File: src/rtl/sa_axaddr_wrr_qos_arb.sv
// sa_axaddr_wrr_qos_arb: weighted round-robin AxADDR arbiter with QoS priority,
// registered slave stage, outstanding limiter and write-order FIFO feed.
module sa_axaddr_wrr_qos_arb #(
  parameter int MST_AMT = 4,
  parameter logic [0:MST_AMT*32-1] MST_WEIGHT = {MST_AMT{32'd1}},
  parameter int MST_ID_W = $clog2(MST_AMT),
  parameter int OUTSTANDING_AMT = 8,
  parameter bit QOS_EN = 1'b1,
  parameter int ADDR_WIDTH = 32,
  parameter int TRANS_MST_ID_W = 5,
  parameter int TRANS_BURST_W = 2,
  parameter int TRANS_DATA_LEN_W = 8,
  parameter int TRANS_DATA_SIZE_W = 3,
  parameter int TRANS_QOS_W = 4,
  parameter int TRANS_SLV_ID_W = TRANS_MST_ID_W + MST_ID_W,
  localparam int CNT_W = $clog2(OUTSTANDING_AMT + 1)
) (
  input  logic                                  ACLK_i,
  input  logic                                  ARESETn_i,
  input  logic [MST_AMT*TRANS_MST_ID_W-1:0]     dsp_AxID_i,
  input  logic [MST_AMT*ADDR_WIDTH-1:0]         dsp_AxADDR_i,
  input  logic [MST_AMT*TRANS_BURST_W-1:0]      dsp_AxBURST_i,
  input  logic [MST_AMT*TRANS_DATA_LEN_W-1:0]   dsp_AxLEN_i,
  input  logic [MST_AMT*TRANS_DATA_SIZE_W-1:0]  dsp_AxSIZE_i,
  input  logic [MST_AMT*TRANS_QOS_W-1:0]        dsp_AxQOS_i,
  input  logic [MST_AMT-1:0]                    dsp_AxVALID_i,
  output logic [MST_AMT-1:0]                    dsp_AxREADY_o,
  input  logic                                  xDATA_stall_i,
  input  logic                                  s_done_i,
  input  logic                                  s_AxREADY_i,
  output logic [TRANS_SLV_ID_W-1:0]             s_AxID_o,
  output logic [ADDR_WIDTH-1:0]                 s_AxADDR_o,
  output logic [TRANS_BURST_W-1:0]              s_AxBURST_o,
  output logic [TRANS_DATA_LEN_W-1:0]           s_AxLEN_o,
  output logic [TRANS_DATA_SIZE_W-1:0]          s_AxSIZE_o,
  output logic                                  s_AxVALID_o,
  output logic [MST_ID_W-1:0]                   xDATA_mst_id_o,
  output logic [TRANS_DATA_LEN_W-1:0]           xDATA_AxLEN_o,
  output logic                                  xDATA_fifo_order_wr_en_o,
  output logic [CNT_W-1:0]                      outst_cnt_o
);
  logic [MST_ID_W-1:0] grant, ptr, win;
  logic [31:0] credit, w_raw, win_weight;
  logic [TRANS_QOS_W-1:0] best_qos;
  logic [MST_AMT-1:0] cand;
  logic win_found, arb, load, stage_free, grant_valid, others_valid;
  logic [TRANS_MST_ID_W-1:0] sel_id;
  logic [ADDR_WIDTH-1:0] sel_addr;
  logic [TRANS_BURST_W-1:0] sel_burst;
  logic [TRANS_DATA_LEN_W-1:0] sel_len;
  logic [TRANS_DATA_SIZE_W-1:0] sel_size;
  int idx;
  assign grant_valid = dsp_AxVALID_i[grant];
  assign others_valid = |(dsp_AxVALID_i & ~(MST_AMT'(1) << grant));
  assign stage_free = !s_AxVALID_o || s_AxREADY_i;
  // A grant holding credit and a valid request is never preempted, even by higher QoS
  assign arb = |dsp_AxVALID_i && (credit == '0 || (!grant_valid && others_valid));
  assign load = ARESETn_i && grant_valid && credit != '0 && stage_free && !xDATA_stall_i
                && outst_cnt_o < CNT_W'(OUTSTANDING_AMT);
  assign sel_id = dsp_AxID_i[int'(grant)*TRANS_MST_ID_W +: TRANS_MST_ID_W];
  assign sel_addr = dsp_AxADDR_i[int'(grant)*ADDR_WIDTH +: ADDR_WIDTH];
  assign sel_burst = dsp_AxBURST_i[int'(grant)*TRANS_BURST_W +: TRANS_BURST_W];
  assign sel_len = dsp_AxLEN_i[int'(grant)*TRANS_DATA_LEN_W +: TRANS_DATA_LEN_W];
  assign sel_size = dsp_AxSIZE_i[int'(grant)*TRANS_DATA_SIZE_W +: TRANS_DATA_SIZE_W];
  assign dsp_AxREADY_o = load ? MST_AMT'(1) << grant : '0;
  assign xDATA_fifo_order_wr_en_o = load;
  assign xDATA_mst_id_o = grant;
  assign xDATA_AxLEN_o = load ? sel_len : '0;
  always_comb begin
    best_qos = '0;
    cand = '0;
    win = '0;
    win_found = 1'b0;
    w_raw = '0;
    idx = 0;
    for (int i = 0; i < MST_AMT; i++)
      if (dsp_AxVALID_i[i] && dsp_AxQOS_i[i*TRANS_QOS_W +: TRANS_QOS_W] > best_qos)
        best_qos = dsp_AxQOS_i[i*TRANS_QOS_W +: TRANS_QOS_W];
    for (int i = 0; i < MST_AMT; i++)
      cand[i] = dsp_AxVALID_i[i] && (!QOS_EN || dsp_AxQOS_i[i*TRANS_QOS_W +: TRANS_QOS_W] == best_qos);
    for (int k = 0; k < MST_AMT; k++) begin
      idx = int'(ptr) + k;
      idx = idx >= MST_AMT ? idx - MST_AMT : idx;
      if (!win_found && cand[idx]) begin
        win = MST_ID_W'(idx);
        win_found = 1'b1;
      end
    end
    for (int i = 0; i < MST_AMT; i++)
      if (win == MST_ID_W'(i)) w_raw = MST_WEIGHT[i*32 +: 32];
    win_weight = w_raw == '0 ? 32'd1 : w_raw;
  end
  always_ff @(posedge ACLK_i) begin
    if (!ARESETn_i) begin
      grant <= '0;
      credit <= '0;
      ptr <= '0;
    end else if (arb) begin
      grant <= win;
      credit <= win_weight;
      ptr <= win == MST_ID_W'(MST_AMT - 1) ? '0 : win + 1'b1;
    end else if (load) begin
      credit <= credit - 32'd1;
    end
  end
  always_ff @(posedge ACLK_i) begin
    if (!ARESETn_i)
      outst_cnt_o <= '0;
    else
      outst_cnt_o <= outst_cnt_o + CNT_W'(load) - CNT_W'(s_done_i && outst_cnt_o != '0);
  end
  always_ff @(posedge ACLK_i) begin
    if (!ARESETn_i) begin
      s_AxVALID_o <= 1'b0;
      s_AxID_o <= '0;
      s_AxADDR_o <= '0;
      s_AxBURST_o <= '0;
      s_AxLEN_o <= '0;
      s_AxSIZE_o <= '0;
    end else if (load) begin
      s_AxVALID_o <= 1'b1;
      s_AxID_o <= {grant, sel_id};
      s_AxADDR_o <= sel_addr;
      s_AxBURST_o <= sel_burst;
      s_AxLEN_o <= sel_len;
      s_AxSIZE_o <= sel_size;
    end else if (s_AxREADY_i) begin
      s_AxVALID_o <= 1'b0;
    end
  end
endmodule

File: config.mk
export PLATFORM = asap7
export DESIGN_NAME = sa_axaddr_wrr_qos_arb
export DESIGN_NICKNAME = d
export VERILOG_FILES = /design/src/rtl/sa_axaddr_wrr_qos_arb.sv
export SDC_FILE = /design/constraint.sdc
export NUM_CORES = 1
export LEC_CHECK = 0
export BUFFER_PORTS_ARGS = -buffer_cell BUFx2_ASAP7_75t_R
export CORE_MARGIN = 1
export CORE_UTILIZATION = 25
export CORNER = BC
export DETAILED_ROUTE_END_ITERATION = 8
export PLACE_DENSITY = 0.56
export SLEW_MARGIN = 20
export SYNTH_ARGS = -nofsm -noshare
export SYNTH_HDL_FRONTEND = slang
export SYNTH_SLANG_ARGS = --single-unit
File: constraint.sdc
# times in ps, capacitances in fF
create_clock -name ACLK_i -period 720 [get_ports ACLK_i]
set_clock_uncertainty 20 [all_clocks]
set_input_delay 144 -clock ACLK_i [delete_from_list [all_inputs] [get_ports ACLK_i]]
set_output_delay 144 -clock ACLK_i [all_outputs]
set_load 1 [all_outputs]
==> impl_metrics.env, run 1 <==
export IMPL_drive_above_1_share_pct=52.84
export IMPL_worstSetupPathDepth=10
export IMPL_end_kind="output port"
export IMPL_powerDensity_nw_per_um2=6780
export IMPL_synth_top_cell_area_share_pct=26.52
export IMPL_min_period_over_period_pct=78.66
export IMPL_regToRegEndpoint="credit[12]"
export IMPL_critical_path_max_fanout=56
export IMPL_place_congestion=0.5639
export IMPL_ant_nets=0
export IMPL_ir_drop_mv=2.187
export IMPL_netlist_instances=914
export IMPL_yosysWarnings=1
export IMPL_grt_busiest_layer="M2"
export IMPL_arrival_ps=402
export IMPL_cts_root_buf="BUFx4"
export IMPL_setup_viol=0
export IMPL_initial_core_util_pct=25.34
export IMPL_diodes=0
export IMPL_wl_per_cell_um=2.248
export IMPL_grt_pass1_vias=8612
export IMPL_dieArea_um2=494.0
export IMPL_ys_seq_area_share_pct=26.52
export IMPL_p_clk_share_pct=18.8
export IMPL_fmax_mhz=1766
export IMPL_synthTopCellsByArea="DFFHQNx1, OA211x2, NAND2x1"
export IMPL_vias_per_cell=6.732
export IMPL_yosysUniqueCellTypes=42
export IMPL_rsz0062_at_grt="no"
export IMPL_fp_dieW_um=22.23
export IMPL_status="complete, no violations"
export IMPL_netlist_area_um2=102.3
export IMPL_yosys_area_top_type="DFFHQNx1"
export IMPL_insertion_delay_ps=52
export IMPL_power_leakage_nw=82.95
export IMPL_slowest_delay_ps=50
export IMPL_p_seq_share_pct=31.1
export IMPL_hpwlAfterDp_um=2279
export IMPL_syn2layout_area_growth_pct=23.84
export IMPL_p_int_uw=551.9
export IMPL_h_tree_depth=3
export IMPL_finalHoldViolCount=0
export IMPL_start_kind="register"
export IMPL_crit_path_end="xDATA_AxLEN_o[3]"
export IMPL_nNetsFinal=1385
export IMPL_p_sw_share_pct=35.71
export IMPL_finalPower_uw=858.7
export IMPL_period_minus_slack_ps=566.3
export IMPL_clk_pin_slew_worst_paths_ps=24
export IMPL_cp_data_required_time_ps=556
export IMPL_ios=297
export IMPL_whs_ps=24.83
export IMPL_port_buffers=296
export IMPL_drcViolationCount=0
export IMPL_fill_cells=2003
export IMPL_syn_area_per_cell_um2=0.1119
export IMPL_synth_async_reset_ratio_pct=0
export IMPL_ys_flop_type="DFFHQNx1"
export IMPL_dpl_cell_area_um2=123.7
export IMPL_fin_area_um2=126.6
export IMPL_drt_pass1_iterations=4
export IMPL_num_rows=74
export IMPL_comb_power_share_pct=50.1
export IMPL_postCtsSetupBuffers=0
export IMPL_cts_resized=0
export IMPL_grt_overflow=0
export IMPL_slew_violations=0
export IMPL_grt_util_m4_pct=2.961
export IMPL_ys_ff_latch=93
export IMPL_use_m2_pct=15.00
export IMPL_cts_path_max_buffers=2
export IMPL_m3_usage_pct=13.47
export IMPL_die_h_um=22.23
export IMPL_hp_class="reg -> reg"
export IMPL_clock_sinks=93
export IMPL_wl_um=2949
export IMPL_cts_buffers=9
export IMPL_grt_pass1_wl_um=4391
export IMPL_rrSetupSlack_ps=205
export IMPL_tritoncts="built"
export IMPL_grt_use_total_pct=7.087
export IMPL_critPathTopFamily="buffers and inverters"
export IMPL_finish_utilization_pct=31.38
export IMPL_layout_common_cells="BUFx2, INVx1, OA211x2"
export IMPL_slew_headroom_pct=31.93
export IMPL_reg2reg_from="xDATA_mst_id_o[1]"
export IMPL_fin_setup_tns_ps=0
export IMPL_critPathSlowestCell="OA211x2"
export IMPL_synthesis_nets=1140
export IMPL_final_common_cell="BUFx2"
export IMPL_grt_max_degree=106
export IMPL_maxCapViolCount=0
export IMPL_path_class="reg -> out"
export IMPL_cp_num_buf_inv=5
export IMPL_core_area_um2=403.5
export IMPL_drt_iter0_drc=197
export IMPL_crit_start="xDATA_mst_id_o[1]"
export IMPL_path_cells="BUFx3, INVx1, BUFx3, OA211x2, AO21x1, OR5x1, AO21x1, INVx3, OA211x2, BUFx2"
export IMPL_power_switching_uw=306.7
export IMPL_reg2reg_depth=16
export IMPL_postCtsHoldBufs=0
export IMPL_vias=8833
export IMPL_worstMarginPinSlew_ps=217.8
## metrics by stage
| stage | worst slack [ps] | std cells |
|---|---|---|
| after global routing | 123.7 | 1312 |
| after detailed placement | 111.1 | 1296 |
| after global placement | 118.1 | 1296 |
| after CTS | 137.2 | 1312 |
| final | 153.7 | 1312 |
| after floorplan | 149.9 | 914 |
## how the worst min path moves through the flow
stage                              start        endpoint  cells past startpoint
final                     outst_cnt_o[3]  outst_cnt_o[3]                      1
after CTS                 outst_cnt_o[3]  outst_cnt_o[3]                      1
after global routing      outst_cnt_o[3]  outst_cnt_o[3]                      1
after global placement    outst_cnt_o[3]  outst_cnt_o[3]                      1
after detailed placement  outst_cnt_o[3]  outst_cnt_o[3]                      1
after floorplan           outst_cnt_o[3]  outst_cnt_o[3]                      1
## cell families after synthesis
logic type | after synthesis | share of synthesized area [%]
AOI/OAI and AO/OA | 310 | 34.50
xor gates and xnor gates | 35 | 5.518
adders and majority gates | 2 | 0.3279
buffers and inverters | 241 | 12.53
DFF | 93 | 26.52
and+or+nand+nor | 233 | 20.60
## worst reg2reg max path: stages (launching register included)
cell and delay, ps:
DFFHQNx1 39, BUFx3 37, INVx1 15, BUFx3 35
OA211x2 56, AO21x1 19, OR5x1 41, AO21x1 25
INVx3 34, AND3x1 35, AND3x1 26, AND2x2 22
AND3x1 24, AND2x2 23, AND3x1 23, XNOR2x2 22
AND2x2 14
## synthesized netlist by cell type, drive strengths merged, types with 3 or more instances
| library cell | n |
|---|---|
| AOI211 | 6 |
| OA21 | 33 |
| AND4 | 9 |
| OA211 | 150 |
| OR2 | 12 |
| AND2 | 54 |
| NOR2 | 12 |
| AOI21 | 17 |
| AO22 | 4 |
| OR4 | 4 |
| DFFHQN | 93 |
| NOR3 | 3 |
| OAI21 | 47 |
| NAND2 | 97 |
| XNOR2 | 28 |
| AO21 | 43 |
| XOR2 | 7 |
| AND5 | 3 |
| INV | 172 |
| OA22 | 3 |
| BUF | 69 |
| AND3 | 27 |
| OR3 | 9 |
## power groups by stage
| stage | Clock (mW) | Sequential [mW] | Combinational (mW) |
|---|---|---|---|
| 3_5_place_dp | 0 | 0.276 | 0.429 |
| 2_1_floorplan | 0 | 0.269 | 0.352 |
| 5_1_grt | 0.172 | 0.269 | 0.452 |
| 6_report | 0.162 | 0.267 | 0.430 |
| 4_1_cts | 0.166 | 0.267 | 0.430 |
| 3_3_place_gp | 0 | 0.276 | 0.428 |
## sequential cells by signal, summed over array words and instances (netlist names)
signal / count
s_AxID_o: 7
ptr: 2
s_AxSIZE_o: 3
s_AxADDR_o: 32
s_AxBURST_o: 2
outst_cnt_o: 4
s_AxLEN_o: 8
xDATA_mst_id_o: 2
credit: 32
s_AxVALID_o: 1
## cell type report
cell class / count / area (um2) / share of cell area (%)
Multi-Input combinational cell: 580 / 62.33 / 49.22
Sequential cell: 93 / 27.15 / 21.44
Timing Repair Buffer: 303 / 22.31 / 17.61
Inverter: 172 / 7.611 / 6.010
Tap cell: 148 / 4.316 / 3.408
Clock buffer: 12 / 2.027 / 1.600
Clock inverter: 4 / 0.9040 / 0.7138
## per-layer routing
metal	vias to the layer above	routed length, um
M7	-	0
M6	0	0
M5	4	282
M4	256	262
M3	501	1304
M2	4517	1099
M1	3555	-
Note: power is estimated with default switching activity, not from simulation.
==> inputs of run 2 (changes only) <==
--- a/config.mk
+++ b/config.mk
@@ -5,6 +5,7 @@
 export SDC_FILE = /design/constraint.sdc
 export NUM_CORES = 1
 export LEC_CHECK = 0
+export ABC_AREA = 1
 export BUFFER_PORTS_ARGS = -buffer_cell BUFx2_ASAP7_75t_R
 export CORE_MARGIN = 1
 export CORE_UTILIZATION = 25
==> constraint.sdc (replaced) <==
# times in ps, capacitances in fF
create_clock -name ACLK_i -period 590 [get_ports ACLK_i]
set_clock_uncertainty 20 [all_clocks]
set_input_delay 118 -clock ACLK_i [delete_from_list [all_inputs] [get_ports ACLK_i]]
set_output_delay 118 -clock ACLK_i [all_outputs]
set_load 1 [all_outputs]
==> run 2 against run 1 <==
Net effect: worst setup slack worse by 110 ps; synthesized cell count down 9.3%; sequential power up 16%; critical path depth up 19; cell count down 2.8%; first-iteration DRC count up 1.5%; worst hold slack worse by 5.9 ps; combinational power up 34%; critical endpoint is now ptr[1]; synthesized area down 2.0%.
==> impl_metrics.env, run 2 <==
export IMPL_status="complete, no violations"
export IMPL_fmax_mhz=1815
export IMPL_synth_top_cell_area_share_pct=27.06
export IMPL_netlist_area_um2=100.2
export IMPL_multiInputGateArea_um2=63.66
export IMPL_grt_overflow=0
export IMPL_postCtsSetupBuffers=0
export IMPL_hp_class="reg -> reg"
export IMPL_place_inst=1260
export IMPL_grt_use_total_pct=7.203
export IMPL_maxCapViolCount=0
export IMPL_power_leakage_nw=78.91
export IMPL_dpl_cell_area_um2=125.7
export IMPL_synth_most_common_cell="OA21x2"
export IMPL_yosys_area_top_type="DFFHQNx1"
export IMPL_fin_area_um2=127.8
export IMPL_synth_common_cells="OA21x2, INVx1, DFFHQNx1"
export IMPL_slew_headroom_pct=43.77
export IMPL_ios=297
export IMPL_insertion_delay_ps=51
export IMPL_netlist_instances=829
export IMPL_slowest_delay_ps=26
export IMPL_drive_above_1_share_pct=47.92
export IMPL_min_period_over_period_pct=93.36
export IMPL_clk_pin_slew_worst_paths_ps=22
export IMPL_synth_async_reset_ratio_pct=0
export IMPL_end_kind="register"
export IMPL_slew_violations=0
export IMPL_rsz0062_at_grt="no"
export IMPL_final_common_cell="BUFx2"
export IMPL_critPathSlowestCell="OAI21x1"
export IMPL_start_kind="primary input"
export IMPL_nNetsFinal=1351
export IMPL_ir_drop_mv=2.066
export IMPL_postCtsHoldBufs=0
export IMPL_vias_per_cell=6.975
export IMPL_critical_path_max_fanout=8
export IMPL_finalPower_mw=1.042
export IMPL_wl_um=3006
export IMPL_cpMostUsedCell="AOI21x1"
export IMPL_syn_area_per_cell_um2=0.1209
export IMPL_worstMarginPinSlew_ps=179.9
export IMPL_die_h_um=22.02
export IMPL_fp_dieW_um=22.02
export IMPL_largestRegisters="credit: 32 flops, s_AxADDR_o: 32 flops, s_AxLEN_o: 8 flops"
export IMPL_finish_utilization_pct=32.45
export IMPL_cts_path_max_buffers=2
export IMPL_num_rows=73
export IMPL_grt_pass1_vias=8196
export IMPL_drcViolationCount=0
export IMPL_fill_cells=1861
export IMPL_yosysWarnings=1
export IMPL_diodes=0
export IMPL_powerDensity_nw_per_um2=8154
export IMPL_regArea_um2=27.12
export IMPL_clock_sinks=93
export IMPL_cp_data_required_time_ps=610
export IMPL_tritoncts="built"
export IMPL_cts_root_buf="BUFx4"
export IMPL_path_class="in -> reg"
export IMPL_place_congestion=0.5601
export IMPL_syn2layout_area_growth_pct=27.49
export IMPL_dieArea_um2=485.0
export IMPL_port_buffers=296
export IMPL_wl_per_cell_um=2.358
export IMPL_arrival_ps=571
export IMPL_ys_flop_type="DFFHQNx1"
export IMPL_yosysUniqueCellTypes=37
export IMPL_setup_viol=0
export IMPL_layout_common_cells="BUFx2, OA21x2, INVx1"
export IMPL_period_minus_slack_ps=550.8
export IMPL_hpwlAfterDp_um=2373
export IMPL_stdcell_count=1275
export IMPL_finalHoldViolCount=0
export IMPL_synthTopCellsByArea="DFFHQNx1, OA21x2, AO22x1"
export IMPL_drt_iter0_drc=200
export IMPL_vias=8893
export IMPL_cts_buffers=9
export IMPL_ys_ff_latch=93
export IMPL_synthesis_nets=1055
export IMPL_cts_resized=0
export IMPL_drt_pass1_iterations=4
export IMPL_ys_seq_area_share_pct=27.06
export IMPL_core_area_um2=393.8
export IMPL_ant_nets=0
export IMPL_initial_core_util_pct=25.45
export IMPL_grt_max_degree=58
export IMPL_h_tree_depth=3
export IMPL_whs_ps=18.91
export IMPL_grt_pass1_wl_um=4465
-- run 2: changes by cell type after synthesis, moves of 22 or more --
cell,before,now
OA211x2,150,1
OA21x2,33,120
INVx1,171,109
AO22x1,2,60
NAND2x1,97,42
AO221x1,0,42
NOR2x1,12,53
AOI21x1,17,53
XNOR2x2,26,0
AO21x1,42,20
-- run 2: layout make-up --
type,instances,share of cell area [%]
clock inverter,5,0.5591
multi-input combinational,567,49.82
clock buffer,10,1.061
inverter,117,4.131
tap,146,3.332
sequential,93,21.22
timing repair buffer,337,19.88
-- run 2: layer usage --
| layer | share of wire (%) | GRT usage (%) | wire [um] |
|---|---|---|---|
| M2 | 38 | 16.35 | 1142 |
| M3 | 44 | 13.80 | 1317 |
| M4 | 14 | 3.372 | 435 |
| M5 | 3.7 | 1.635 | 110 |
| M6 | 0 | 0 | 0 |
| M7 | 0 | 0 | 0 |
-- run 2: critical path: cells and delay by family --
family | cells | cell delay (ps)
and+or+nand+nor | 11 | 147
buffers and inverters | 4 | 55
AOI/OAI and AO/OA | 12 | 198
xor gates and xnor gates | 2 | 44
-- run 2: logic make-up after synthesis --
family	Yosys count	synth area share, %
XOR/XNOR	11	1.775
AND/OR/NAND/NOR	203	20.57
buffers and inverters	169	9.427
AO/OA/AOI/OAI	352	40.97
flip-flops	93	27.06
adder cells (fa/ha/maj)	1	0.2037
-- run 2: final timing paths --
path              cells after the start    endpoint              from  slack (ps)
setup / recovery                     29      ptr[1]  dsp_AxVALID_i[0]          39
hold / removal                        1  credit[31]        credit[31]          19
setup reg to reg                     16  credit[21]         credit[0]         140
hold reg to reg                       1  credit[31]        credit[31]          19
-- run 2: power breakdown --
| group | leakage (nW) | switching (mW) | total [mW] | internal, mW |
|---|---|---|---|---|
| Combinational | 62.1 | 0.311 | 0.576 | 0.265 |
| Sequential | 15.3 | 0.0195 | 0.309 | 0.289 |
| Clock | 1.53 | 0.0906 | 0.157 | 0.0661 |
-- run 2: per-stage QoR --
step	setup WS, ps	setup TNS, ps
4_1_cts	43.08	0
5_1_grt	22.88	0
6_report	39.17	0
3_5_place_dp	-14.72	-31.59
3_3_place_gp	-10.20	-17.09
2_1_floorplan	18.06	0
